==> src/rtl/speck_serial_add.sv <==
// Bit-serial SPECK modular adder: sum = ROR(x, ALPHA) + y, one bit per clock,
// LSB first, through a single AOIG full-adder cell.

module speck_aoig_fa (
  input  logic a,
  input  logic b,
  input  logic cin,
  output logic sum,
  output logic cout
);
  logic cout_n;

  // Carry built as an and-or-invert of the majority terms, then restored.
  assign cout_n = ~((a & b) | (cin & (a | b)));
  assign cout   = ~cout_n;
  assign sum    = a ^ b ^ cin;
endmodule

module speck_serial_add #(
  parameter int WIDTH = 16,
  parameter int ALPHA = 7
) (
  input  logic             clk,
  input  logic             rst,
  input  logic             in_valid,
  output logic             in_ready,
  input  logic [WIDTH-1:0] x_in,
  input  logic [WIDTH-1:0] y_in,
  output logic             out_valid,
  input  logic             out_ready,
  output logic [WIDTH-1:0] sum_out,
  output logic             carry_out
);
  localparam int CNT_W = $clog2(WIDTH);
  localparam logic [CNT_W-1:0] LAST_BIT = CNT_W'(WIDTH - 1);

  typedef enum logic [1:0] {
    IDLE = 2'd0,
    RUN  = 2'd1,
    DONE = 2'd2
  } state_t;

  state_t           state;
  logic [WIDTH-1:0] a_sr;
  logic [WIDTH-1:0] b_sr;
  logic [WIDTH-1:0] res_q;
  logic             carry_q;
  logic [CNT_W-1:0] cnt;
  logic             fa_sum;
  logic             fa_cout;

  function automatic logic [WIDTH-1:0] ror_alpha(input logic [WIDTH-1:0] v);
    return (v >> ALPHA) | (v << (WIDTH - ALPHA));
  endfunction

  speck_aoig_fa u_fa (
    .a   (a_sr[0]),
    .b   (b_sr[0]),
    .cin (carry_q),
    .sum (fa_sum),
    .cout(fa_cout)
  );

  always_ff @(posedge clk) begin
    if (rst) begin
      state     <= IDLE;
      in_ready  <= 1'b1;
      out_valid <= 1'b0;
      a_sr      <= '0;
      b_sr      <= '0;
      res_q     <= '0;
      carry_q   <= 1'b0;
      cnt       <= '0;
    end else begin
      case (state)
        IDLE: begin
          if (in_valid) begin
            a_sr     <= ror_alpha(x_in);
            b_sr     <= y_in;
            carry_q  <= 1'b0;
            cnt      <= '0;
            in_ready <= 1'b0;
            state    <= RUN;
          end
        end
        RUN: begin
          // Sum bits enter at the MSB so bit 0 lands at res_q[0] after WIDTH shifts.
          res_q   <= {fa_sum, res_q[WIDTH-1:1]};
          carry_q <= fa_cout;
          a_sr    <= a_sr >> 1;
          b_sr    <= b_sr >> 1;
          if (cnt == LAST_BIT) begin
            out_valid <= 1'b1;
            state     <= DONE;
          end else begin
            cnt <= cnt + 1'b1;
          end
        end
        DONE: begin
          if (out_ready) begin
            out_valid <= 1'b0;
            in_ready  <= 1'b1;
            state     <= IDLE;
          end
        end
        default: begin
          out_valid <= 1'b0;
          in_ready  <= 1'b1;
          state     <= IDLE;
        end
      endcase
    end
  end

  assign sum_out   = out_valid ? res_q : '0;
  assign carry_out = out_valid & carry_q;
endmodule

==> config.mk <==
export PLATFORM = ihp-sg13g2
export DESIGN_NAME = speck_serial_add
export DESIGN_NICKNAME = d
export VERILOG_FILES = /design/src/rtl/speck_serial_add.sv
export SDC_FILE = /design/constraint.sdc
export NUM_CORES = 1
export LEC_CHECK = 0
export BUFFER_PORTS_ARGS = -buffer_cell sg13g2_buf_1
export CAP_MARGIN = 10
export CORE_MARGIN = 24
export CORE_UTILIZATION = 31
export DETAILED_ROUTE_END_ITERATION = 8
export PLACE_DENSITY = 0.54
export SYNTH_ARGS = -nofsm -noshare
export SYNTH_HDL_FRONTEND = slang
export SYNTH_SLANG_ARGS = --single-unit
==> constraint.sdc <==
create_clock -name clk -period 1.95 [get_ports clk]
set_input_delay 0.0975 -clock clk [delete_from_list [all_inputs] [get_ports clk]]
set_output_delay 0.0975 -clock clk [all_outputs]
set_load 0.02 [all_outputs]
Word-level counts from Yosys, hierarchy flattened
Index checks and enable logic that the tools add are counted.
Widths: inputs -> output; s select.
{"block": "word_totals", "reg_bits": 57, "latchBits": 0, "ram_bits": 0, "rom_bits": 0, "inputBits": 36, "output_inout_bits": 19, "n_memories": 0}
{"block": "classes", "add_sub_neg": 1, "n_mul": 0, "div_mod_pow": 0, "n_lt_le_gt_ge": 0, "eq_ne": 7, "shifts": 0, "n_mux": 19, "bitwise": 10, "n_reduce_logical": 7}
{"operator": "$pmux 16 s2", "count": 2}
{"operator": "$mux 16", "count": 3}
{"operator": "$or 9x16->16", "count": 1}
{"operator": "$reduce_and 3->1", "count": 4}
{"operator": "$mux 4", "count": 2}
{"operator": "$ne 2x2->1 const B", "count": 4}
{"operator": "$pmux 4 s2", "count": 1}
{"operator": "$mux 2", "count": 3}
{"operator": "$pmux 1 s3", "count": 2}
{"operator": "$pmux 2 s3", "count": 1}
{"operator": "$add 4x1->4 const B", "count": 1}
{"operator": "$eq 4x4->1 const B", "count": 1}
{"operator": "$mux 1", "count": 4}
{"operator": "$and 1x1->1", "count": 3}
{"operator": "$eq 2x1->1 const B", "count": 1}
{"operator": "$eq 2x2->1 const B", "count": 1}
{"operator": "$logic_not 2->1", "count": 1}
{"operator": "$not 1->1", "count": 2}
{"operator": "$or 1x1->1", "count": 2}
{"operator": "$pmux 1 s2", "count": 1}
{"operator": "$reduce_and 2->1", "count": 1}
{"operator": "$reduce_bool 2->1", "count": 1}
{"operator": "$xor 1x1->1", "count": 2}

Longest topological paths before layout
Gate-level depths: netlist (run 1).
{"block": "logic_depth", "ltp_word": 4, "ltp_mapped": 6}

By module
Synthesis (run 1) repeated with hierarchy kept, for this count alone.
{"block": "hier_totals", "cells_unflattened": 319, "area_unflattened_um2": 5459.4}
{"module": "speck_serial_add", "instances": 1, "cells_each": 314, "area_per_inst_um2": 5406.8, "seq_area_each_um2": 2792.4}
{"module": "speck_aoig_fa", "instances": 1, "cells_each": 5, "area_per_inst_um2": 52.6, "seq_area_each_um2": 0.0}

Worst setup path before layout (run 1)
OpenSTA, ideal clock, no wires.
{"block": "synth_path", "kind": "reg2reg", "start": "register state[0]", "end": "register a_sr[14]", "t_arrival_ns": 0.695, "required_ns": 1.812, "path_slack_ns": 1.117, "stages_incl_launch_ff": 6, "n_path_buf": 2, "synth_period_minus_slack_ns": 0.833, "path_cell_list": "dfrbpq_1 -> nor2b_2 -> buf_8 -> buf_8 -> a21oi_1 -> a221oi_1"}
{"block": "synth_between", "elab_chain_len": 3, "word_cells_on_any_way": 6, "classes_between": "eq/ne: 2; mux: 1; reduce/logical: 3"}
{"item": "start, declared", "line_no": "43", "rtl": "state_t state;"}
{"item": "start signal, assigned", "line_no": "66", "rtl": "state <= IDLE;"}
{"item": "start signal, assigned", "line_no": "83", "rtl": "state <= RUN;"}
{"item": "start signal, assigned", "line_no": "94", "rtl": "state <= DONE;"}
{"item": "$eq 2x1->1 or $logic_not 2->1 (tied branches)", "line_no": "75", "rtl": "case (state)"}
{"item": "$reduce_bool 2->1 (no line) or $ne 2x2->1 (tied branches)"}
{"item": "$reduce_and 2->1 (no line)"}
{"item": "end signal, assigned", "line_no": "78", "rtl": "a_sr <= ror_alpha(x_in);"}
{"item": "end signal, assigned", "line_no": "90", "rtl": "a_sr <= a_sr >> 1;"}
{"item": "end, declared", "line_no": "44", "rtl": "logic [WIDTH-1:0] a_sr;"}
Several ways; a longest one is shown, not always the timed one.
A chain may end at the register's enable or synchronous reset.

Worst setup path after layout (run 1)
{"block": "layout_path", "start": "register state[0]", "end": "register b_sr[6]"}
{"block": "layout_between", "elab_chain_len": 3, "word_cells_on_any_way": 6, "classes_between": "eq/ne: 2; mux: 1; reduce/logical: 3"}
{"item": "$eq 2x1->1 or $logic_not 2->1 (tied branches)", "line_no": "75"}
{"item": "$reduce_bool 2->1 (no line) or $ne 2x2->1 (tied branches)"}
{"item": "$reduce_and 2->1 (no line)"}
{"item": "end signal, assigned", "line_no": "79", "rtl": "b_sr <= y_in;"}
{"item": "end signal, assigned", "line_no": "91", "rtl": "b_sr <= b_sr >> 1;"}
{"item": "end, declared", "line_no": "45", "rtl": "logic [WIDTH-1:0] b_sr;"}
Several ways; a longest one is shown, not always the timed one.

==> key figures, run 1 <==
Logic synthesis
  • Number of synthesized register bits: 57
  • Register area share after synthesis: 51.2%
  • Syn_area_per_cell: 17.3 um2
  • Warnings, synthesis: 1
  • Synthesized instance count: 315
  • Yosys cell types: 29
  • Synth Cell Area: 5460 um2

Routing
  • Residual DRC: 0
  • DRT Pass-1 Iters: 4
  • Via density: 5.05
  • Routed WL: 10.3 mm
  • Average wire per standard cell: 20.9 um
  • Metal3 Wirelength: 4.29 mm
  • Metal4 routed WL: 80 um
  • First DRT Iteration DRCs: 112
  • Post-DRT Antenna Nets: 0
  • Metal2 wire length: 5.92 mm
  • Vias after detailed routing: 2487

Placed design
  • Placer Congestion: 0.506
  • Dpl ws: 0.626 ns
  • Detail Placement HPWL: 7.82 mm
  • Port Buffers: 54

Floorplan
  • Die Width: 181 um
  • TAP cells: 0
  • Initial Utilization: 32.0%
  • Core Rows: 34
  • Die area: 32600 um2
  • Core box area: 17000 um2
  • Die height: 181 um
  • Top Ports: 55

Power and ir drop
  • Net Sw Frac: 17.8%
  • NetSw: 520 uW
  • Combinational power share: 8.5%
  • Internal: 2400 uW
  • Static Leak: 0.657 uW
  • Pwr/cell area: 416 nW/um2
  • Sequential share of power: 57.9%
  • VDD IR-drop max: 5.73 mV
  • Part of the power in the clock network: 33.6%

Finish
  • Commonest cells after routing, fill and taps aside: 90 x buf_1, 65 x nand2_1, 57 x dfrbpq_1, 57 x tiehi, 38 x inv_1
  • Area of the multi-input gates: 2020 um2
  • Syn-to-layout area delta: 28.6%
  • # diodes: 0
  • Share of cells above drive strength 1: 9.76%
  • Fillers: 1087
  • Commonest non-fill, non-tap cell in the layout: buf_1
  • Register area: 2790 um2
  • Final #Nets: 523
  • Final Util: 41.2%

Outcome
  • Status: complete, but fails checks
  • Failing checks: max-fanout violations

Global route
  • First-pass GRT wire length: 16.9 mm
  • Largest net degree at the start of global routing: 17
  • Grt total ovfl: 0
  • Vias in the first global route: 2781
  • Initial antenna violation count: 0
  • GRT Total Usage: 4.49%

Timing
  • Sum Neg Setup Slack: 0 ns
  • Period utilization: 68.1%
  • Clock Skews: 0.00215 ns
  • Setup-failing EPs final: 0
  • Slew headroom: 86.1%
  • Achievable frequency: 0.753 GHz
  • Number of failing hold endpoints at the final stage: 0
  • Actual slew at the worst max-slew pin: 0.348 ns
  • Max-slew violation count: 0
  • RSZ-0062 raised after global routing: no
  • Fin crit period: 1.33 ns
  • Worst setup margin: 0.622 ns
  • Max-fanout violation count: 1

Critical path
  • Crit path cell chain: o21ai_1 > buf_1 > buf_1 > a21oi_2 > a221oi_1
  • Startpoint type of the worst setup path: flip-flop
  • Crit-path max FO: 8
  • CP endpoint kind: flip-flop
  • Most used cell along the critical path: buf_1
  • Worst endpoint required time: 2.14 ns
  • CP max stage delay: 0.31 ns
  • Max stage delay cell, worst path: o21ai_1
  • Setup CP Type: flip-flop to flip-flop
  • Arr. time, crit path: 1.52 ns

Clocking
  • Worst-skew pair later-pin latency: 0.33 ns
  • Root Buffer: buf_4
  • H-tree Lvls: 4
  • Maximum buffer depth of the clock tree: 2
  • Hold_buf cts: 31
  • CTS sink cnt: 57
  • Post_cts resized: 0
  • CTS tree: done
  • Post-CTS Setup Inserts: 0
  • Reg clk slew, reported paths: 0.03 ns
  • Total CTS buffers: 17

Run
  • Max-Cap Viols: 0

Hold path
  • Hold crit path type: input port to flip-flop
==> metal layers <==
layer	share of wire [%]	GRT usage, %
Metal4	0.78	0
Metal2	58	11.6
Metal3	42	6.86
Metal5	0	0
==> synth_stat cells (all sizes together) <==
cell type | count | share of area [%]
nor2 | 6 | 0.80
a22oi | 3 | 0.60
mux2 | 1 | 0.33
nand4 | 1 | 0.20
a21oi | 53 | 11
xnor2 | 2 | 0.53
o21ai | 6 | 1.0
dfrbpq | 57 | 51
or2 | 2 | 0.33
inv | 32 | 3.2
nand3 | 3 | 0.50
a221oi | 30 | 8.0
buf | 26 | 8.3
nand2b | 4 | 0.76
and2 | 17 | 2.8
nand2 | 65 | 8.6
tiehi | 1 | 0.13
nand3b | 1 | 0.23
nor2b | 2 | 0.40
or3 | 1 | 0.23
nor3 | 2 | 0.33
==> critical path: cells and delay by family (launching register included) <==
kind / cells / cell delay, ns
AOI/OAI and AO/OA: 3 / 0.51
buffers and inverters: 2 / 0.46
DFF: 1 / 0.21
==> state kept, by name (all words and copies together), names as in the netlist <==
signal	count
res_q	16
out_valid	1
cnt	4
b_sr	16
carry_q	1
a_sr	16
state	2
in_ready	1
==> area by class of cell <==
class                           count  area share, %
Inverter                           32           2.51
Clock buffer                       17           5.59
Sequential cell                    57           39.8
Timing Repair Buffer              123           16.8
Clock inverter                      7          0.543
Multi-Input combinational cell    199           28.9
Tie cell                           57           5.90
==> worst paths after layout <==
| kind | from | to | slack (ns) | cells past startpoint |
|---|---|---|---|---|
| max reg2reg | state[0] | b_sr[6] | 0.62 | 5 |
| max | state[0] | b_sr[6] | 0.62 | 5 |
| min | out_ready | in_ready | 0.02 | 3 |
| min reg2reg | res_q[0] | res_q[0] | 0.30 | 2 |
==> power groups by stage <==
| stage | Clock (uW) | Sequential (uW) | Combinational, uW |
|---|---|---|---|
| final | 981 | 1690 | 247 |
| after global routing | 1070 | 1690 | 282 |
| after CTS | 1010 | 1690 | 248 |
| after detailed placement | 0 | 1700 | 209 |
| after global placement | 0 | 1700 | 206 |
| after floorplan | 0 | 1700 | 191 |
==> cells by family (layout without fill, tap and decap cells) <==
logic type	count (synthesis)	in the layout	synth area share, %
AND/OR/NAND/NOR	104	104	15.3
AO/OA/AOI/OAI	92	92	21.0
multiplexers	1	1	0.333
XOR/XNOR	2	2	0.532
buffers and inverters	58	179	11.6
flip-flops	57	57	51.2
other	1	57	0.133
==> stage by stage <==
step | instances | power [uW] | instance area, um2 | hold slack (ns)
global placement | 437 | 1910 | 6080 | 0.273
detailed placement | 437 | 1910 | 6080 | 0.277
floorplan | 371 | 1890 | 5860 | 0.210
CTS | 492 | 2940 | 7010 | 0.0215
global route | 492 | 3040 | 7010 | 0.0113
finish | 492 | 2920 | 7010 | 0.0244
No activity file was read; power rests on OpenSTA's default activity.
==> run 2, diff against run 1 <==
- PLACE_DENSITY: 0.54 -> 0.56
- clock period: 1.95 -> 1.1 ns (I/O delays scaled with it)
==> key figures, run 2 (synthesized netlist as in run 1, its figures left out) <==
Finish
  • Commonest cells after routing, fill and taps aside: 86 x buf_1, 65 x nand2_1, 57 x tiehi
  • Fillers: 1066
  • Syn-to-layout area delta: 32.7%
  • Top flop regs: a_sr: 16 flops, b_sr: 16 flops, res_q: 16 flops
  • Final #Nets: 537
  • Commonest non-fill, non-tap cell in the layout: buf_1
  • # diodes: 0
  • Final Cell Area: 7240 um2
  • Share of cells above drive strength 1: 13.0%
  • Non-filler cells, final: 506
  • Register area: 2790 um2
  • Area of the multi-input gates: 2020 um2

Critical path
  • CP endpoint kind: flip-flop
  • Worst setup path start: state[1]
  • Setup CP Type: flip-flop to flip-flop
  • Crit-path max FO: 8
  • Reg2reg path depth: 6
  • Reg2Reg Setup Slack: 0.09 ns
  • Arr. time, crit path: 1.20 ns
  • Reg-to-Reg End: a_sr[2]
  • Startpoint type of the worst setup path: flip-flop
  • Worst endpoint required time: 1.28 ns
  • CP Capture Point: a_sr[2]
  • R2r startpoint: state[1]

Floorplan
  • Initial Utilization: 32.0%
  • Die area: 32600 um2
  • Core Rows: 34
  • Die Width: 181 um
  • Core box area: 17000 um2
  • TAP cells: 0
  • Die height: 181 um
  • Top Ports: 55

Power and ir drop
  • NetSw: 915 uW
  • Internal: 4290 uW
  • Net Sw Frac: 17.6%
  • Static Leak: 0.649 uW
  • Part of the power in the clock network: 33.2%
  • Combinational power share: 9.3%
  • Sequential share of power: 57.5%
  • Pwr/cell area: 719 nW/um2
  • VDD IR-drop max: 12.4 mV

Routing
  • Metal3 Wirelength: 4.00 mm
  • DRT Pass-1 Iters: 4
  • Post-DRT Antenna Nets: 0
  • Via density: 4.95
  • Residual DRC: 0
  • Vias after detailed routing: 2504
  • Routed WL: 10.2 mm
  • First DRT Iteration DRCs: 142
  • Metal2 wire length: 6.02 mm
  • Metal4 routed WL: 160 um
  • Average wire per standard cell: 20.1 um

Global route
  • Initial antenna violation count: 0
  • Largest net degree at the start of global routing: 17
  • First-pass GRT wire length: 16.9 mm
  • GRT Total Usage: 4.46%
  • Grt total ovfl: 0
  • Vias in the first global route: 2763

Placed design
  • Detail Placement HPWL: 8.02 mm
  • Port Buffers: 54
  • Placed inst area: 6260 um2
  • Placer Congestion: 0.485
  • Post-Place Cells: 447
  • Dpl ws: 0.0210 ns

Hold path
  • Hold crit path type: input port to flip-flop
  • Hold wc startpoint: x_in[4]

Timing
  • Max-fanout violation count: 1
  • Number of failing hold endpoints at the final stage: 0
  • Actual slew at the worst max-slew pin: 0.188 ns
  • Max-slew violation count: 0
  • Slew headroom: 92.5%
  • Worst setup margin: 0.0853 ns
  • Sum Neg Setup Slack: 0 ns
  • Clock Skews: 0.00430 ns
  • Setup-failing EPs final: 0
  • Period utilization: 92.2%
  • Achievable frequency: 0.985 GHz
  • Fin crit period: 1.01 ns
  • RSZ-0062 raised after global routing: no

Clocking
  • CTS tree: done
  • Worst-skew pair later-pin latency: 0.33 ns
  • CTS sink cnt: 57
  • Reg clk slew, reported paths: 0.03 ns
  • Root Buffer: buf_4
  • H-tree Lvls: 4
  • Maximum buffer depth of the clock tree: 2
  • Total CTS buffers: 17

Outcome
  • Status: complete, but fails checks
  • Failing checks: max-fanout violations

Run
  • Max-Cap Viols: 0
run 2: changes by cell type in the layout (fill, tap and decap cells not counted), sizes merged:
cell,before,now
dlygate4sd3,31,32
buf,109,122
run 2: worst min path at each step:
stage          endpoint  slack (ns)  cells after the start
2_1_floorplan  a_sr[14]        0.17                      2
3_3_place_gp   b_sr[10]        0.23                      3
3_5_place_dp   b_sr[10]        0.23                      3
4_1_cts        a_sr[13]        0.05                      4
5_1_grt        a_sr[13]        0.07                      4
6_report       a_sr[13]        0.05                      4
run 2: per-stage QoR:
stage | hold slack [ns] | util [%] | power, uW
final | 0.0481 | 42.5 | 5210
after global routing | 0.0705 | 42.5 | 5430
after CTS | 0.0526 | 42.3 | 5250
after detailed placement | 0.232 | 36.7 | 3440
after global placement | 0.234 | 36.7 | 3430
after floorplan | 0.168 | - | 3350
run 2: power by group through the flow:
stage	Clock (uW)	Sequential, uW	Combinational [uW]
6_report	1730	3000	486
3_5_place_dp	0	3020	413
3_3_place_gp	0	3020	409
5_1_grt	1880	3010	549
4_1_cts	1770	3000	485
2_1_floorplan	0	3010	338
run 2: layout make-up:
type                    count  share of cell area (%)
multi-input cells         199                    28.0
repair buffers            137                    19.4
inverters                  32                    2.43
clock inverters             7                   0.526
tie cells                  57                    5.71
clock buffers              17                    5.41
flip-flops and latches     57                    38.6
run 2: worst max-delay path, cell delays in order, from the launching register on:
cell and delay (ns):
dfrbpq_1 0.23, inv_2 0.05, o21ai_1 0.10, buf_8 0.12, buf_2 0.12, buf_1 0.10
a221oi_1 0.15
run 2: routing by layer:
metal	vias to the layer above	part of all wire [%]	track usage [%]
Metal1	1438	-	-
Metal2	1046	59	11.9
Metal3	20	39	6.59
Metal4	0	1.6	0
Metal5	-	0	0
run 2: what timing repair did:
| action | CTS | global route |
|---|---|---|
| hold buffers | 32 | 0 |
| endpoints found under the setup margin | 0 | 17 |
| resized for setup | 0 | 3 |
| endpoints found under the hold margin | 33 | 0 |
| setup buffers | 0 | 3 |
==> run 3, diff against run 2 <==
- ABC_AREA: unset -> 1
- RECOVER_POWER: unset -> 50
==> key figures, run 3 <==
Timing
  • Achievable frequency: 0.979 GHz
  • RSZ-0062 raised after global routing: yes
  • Actual slew at the worst max-slew pin: 0.195 ns
  • Slew headroom: 92.2%
  • Max-fanout violation count: 1
  • Fin crit period: 1.02 ns
  • Sum Neg Setup Slack: 0 ns
  • Setup-failing EPs final: 0
  • Number of failing hold endpoints at the final stage: 0
  • Period utilization: 92.8%
  • Clock Skews: 0.00295 ns
  • Max-slew violation count: 0

Global route
  • Initial antenna violation count: 0
  • First-pass GRT wire length: 15.6 mm
  • Largest net degree at the start of global routing: 17
  • GRT Total Usage: 4.40%
  • Grt total ovfl: 0
  • Vias in the first global route: 2639

Logic synthesis
  • Synthesized instance count: 341
  • Register area share after synthesis: 53.4%
  • Warnings, synthesis: 1
  • Count leader, synth: a21oi_1
  • Syn_area_per_cell: 15.3 um2
  • Prevailing post-synth register cell: dfrbpq_1
  • Area fraction of the dominant cell type after synthesis: 53.4%
  • Synth Cell Area: 5230 um2
  • Dominant cell type by area after synthesis: dfrbpq_1
  • Yosys cell types: 19
  • Most frequent cells after synthesis: 87 x a21oi_1, 57 x dfrbpq_1, 49 x o21ai_1
  • Number of synthesized register bits: 57
  • Top cells by area, synth: dfrbpq_1 53%, a21oi_1 15%, o21ai_1 8.5%

Finish
  • Non-filler cells, final: 523
  • Final Cell Area: 7120 um2
  • # diodes: 0
  • Commonest non-fill, non-tap cell in the layout: a21oi_1
  • Final #Nets: 554
  • Share of cells above drive strength 1: 8.22%
  • Top flop regs: a_sr: 16 flops, b_sr: 16 flops, res_q: 16 flops
  • Commonest cells after routing, fill and taps aside: 87 x a21oi_1, 71 x buf_1, 57 x tiehi
  • Syn-to-layout area delta: 36.2%

Floorplan
  • Die area: 31600 um2
  • Die Width: 178 um
  • Core Rows: 33
  • Die height: 178 um
  • Top Ports: 55
  • TAP cells: 0
  • Core box area: 16200 um2
  • Initial Utilization: 32.3%

Clocking
  • Maximum buffer depth of the clock tree: 2
  • Worst-skew pair later-pin latency: 0.33 ns
  • Reg clk slew, reported paths: 0.03 ns
  • CTS tree: done
  • H-tree Lvls: 4
  • CTS sink cnt: 57
  • Total CTS buffers: 17
  • Root Buffer: buf_4

Critical path
  • Arr. time, crit path: 1.22 ns
  • Reg2reg path depth: 7
  • Max stage delay cell, worst path: dfrbpq_1
  • Reg-to-Reg End: b_sr[11]
  • Worst endpoint required time: 1.30 ns
  • R2r startpoint: state[0]
  • Startpoint type of the worst setup path: flip-flop
  • Reg2Reg Setup Slack: 0.08 ns
  • Crit path cell chain: inv_2 > nor2_2 > buf_4 > buf_1 > nor2b_1 > a21oi_1 > a21oi_1
  • Most used cell along the critical path: a21oi_1
  • CP max stage delay: 0.21 ns
  • Crit-path max FO: 8
  • CP endpoint kind: flip-flop
  • Setup CP Type: flip-flop to flip-flop

Power and ir drop
  • VDD IR-drop max: 11.6 mV
  • NetSw: 951 uW
  • Internal: 4380 uW
  • Combinational power share: 9.5%
  • Part of the power in the clock network: 32.6%
  • Sequential share of power: 57.9%
  • Static Leak: 0.602 uW
  • Pwr/cell area: 748 nW/um2
  • Net Sw Frac: 17.8%

Hold path
  • Hold crit path type: input port to flip-flop
  • WHS Endpoint: cnt[1]
  • Hold wc startpoint: rst
  • Hold Path Depth: 3

Placed design
  • Port Buffers: 54
  • Placed inst area: 6070 um2
  • Placer Congestion: 0.529
  • Detail Placement HPWL: 7.48 mm
  • Post-Place Cells: 462

Routing
  • Average wire per standard cell: 18.6 um
  • Via density: 4.85
  • Vias after detailed routing: 2534
  • Routed WL: 9.73 mm
  • DRT Pass-1 Iters: 4
  • Residual DRC: 0
  • First DRT Iteration DRCs: 75
  • Post-DRT Antenna Nets: 0

Run
  • Max-Cap Viols: 0

Outcome
  • Status: complete, but fails checks
  • Failing checks: max-fanout violations
==> run 3: critical path: cells and delay by family (launching register included) <==
kind	cells	cell delay, ns
flip-flops	1	0.21
buffers and inverters	3	0.36
AND/OR/NAND/NOR	2	0.19
AO/OA/AOI/OAI	2	0.15
==> run 3: metal layers <==
layer	GRT usage, %	vias to the layer above	wire length, um
Metal1	-	1466	-
Metal2	10.9	1056	5290
Metal3	7.14	12	4380
Metal4	0	0	58
Metal5	0	-	0
==> run 3: layout make-up <==
cell class                      count  area (um2)
Fill cell                        1008        9040
Timing Repair Buffer              127        1330
Inverter                           40         220
Clock buffer                       17         392
Tie cell                           57         414
Clock inverter                      7        38.1
Multi-Input combinational cell    218        1930
Sequential cell                    57        2790
==> run 3: kinds of logic (layout without fill, tap and decap cells) <==
kind of cell,after synthesis,after routing,synth area share [%]
AOI/OAI and AO/OA,137,137,23.8
buffers and inverters,65,191,9.65
DFF,57,57,53.4
other,1,57,0.139
and+or+nand+nor,81,81,13.0
==> run 3: repair_timing <==
item,CTS,global route
resized for setup,1,11
pin swaps,0,1
endpoints found under the hold margin,33,0
setup buffers,0,2
hold buffers,35,0
endpoints found under the setup margin,2,27
==> run 3: power by group through the flow <==
| stage | Sequential [uW] | Clock [uW] | Combinational [uW] |
|---|---|---|---|
| finish | 3090 | 1740 | 506 |
| global route | 3100 | 1890 | 574 |
| CTS | 3090 | 1780 | 499 |
| detailed placement | 3110 | 0 | 421 |
| global placement | 3110 | 0 | 414 |
| floorplan | 3090 | 0 | 324 |
==> run 3: worst max-delay path by stage <==
stage	cells past startpoint	from	to	slack, ns
CTS	4	out_valid	sum_out[15]	0.02
global route	7	state[0]	b_sr[11]	-0.01
detailed placement	7	state[0]	a_sr[3]	0.09
finish	7	state[0]	b_sr[11]	0.08
global placement	7	state[0]	a_sr[3]	0.11
floorplan	6	state[0]	a_sr[0]	0.32
==> run 3: through the flow <==
| step | total power, uW | setup WS (ns) | hold slack, ns | util (%) |
|---|---|---|---|---|
| 2_1_floorplan | 3420 | 0.321 | 0.169 | - |
| 3_3_place_gp | 3520 | 0.112 | 0.287 | 37.6 |
| 3_5_place_dp | 3530 | 0.0900 | 0.282 | 37.6 |
| 4_1_cts | 5360 | 0.0221 | 0.0274 | 43.8 |
| 5_1_grt | 5560 | -0.0145 | 0.0513 | 44.1 |
| 6_report | 5330 | 0.0790 | 0.0315 | 44.1 |
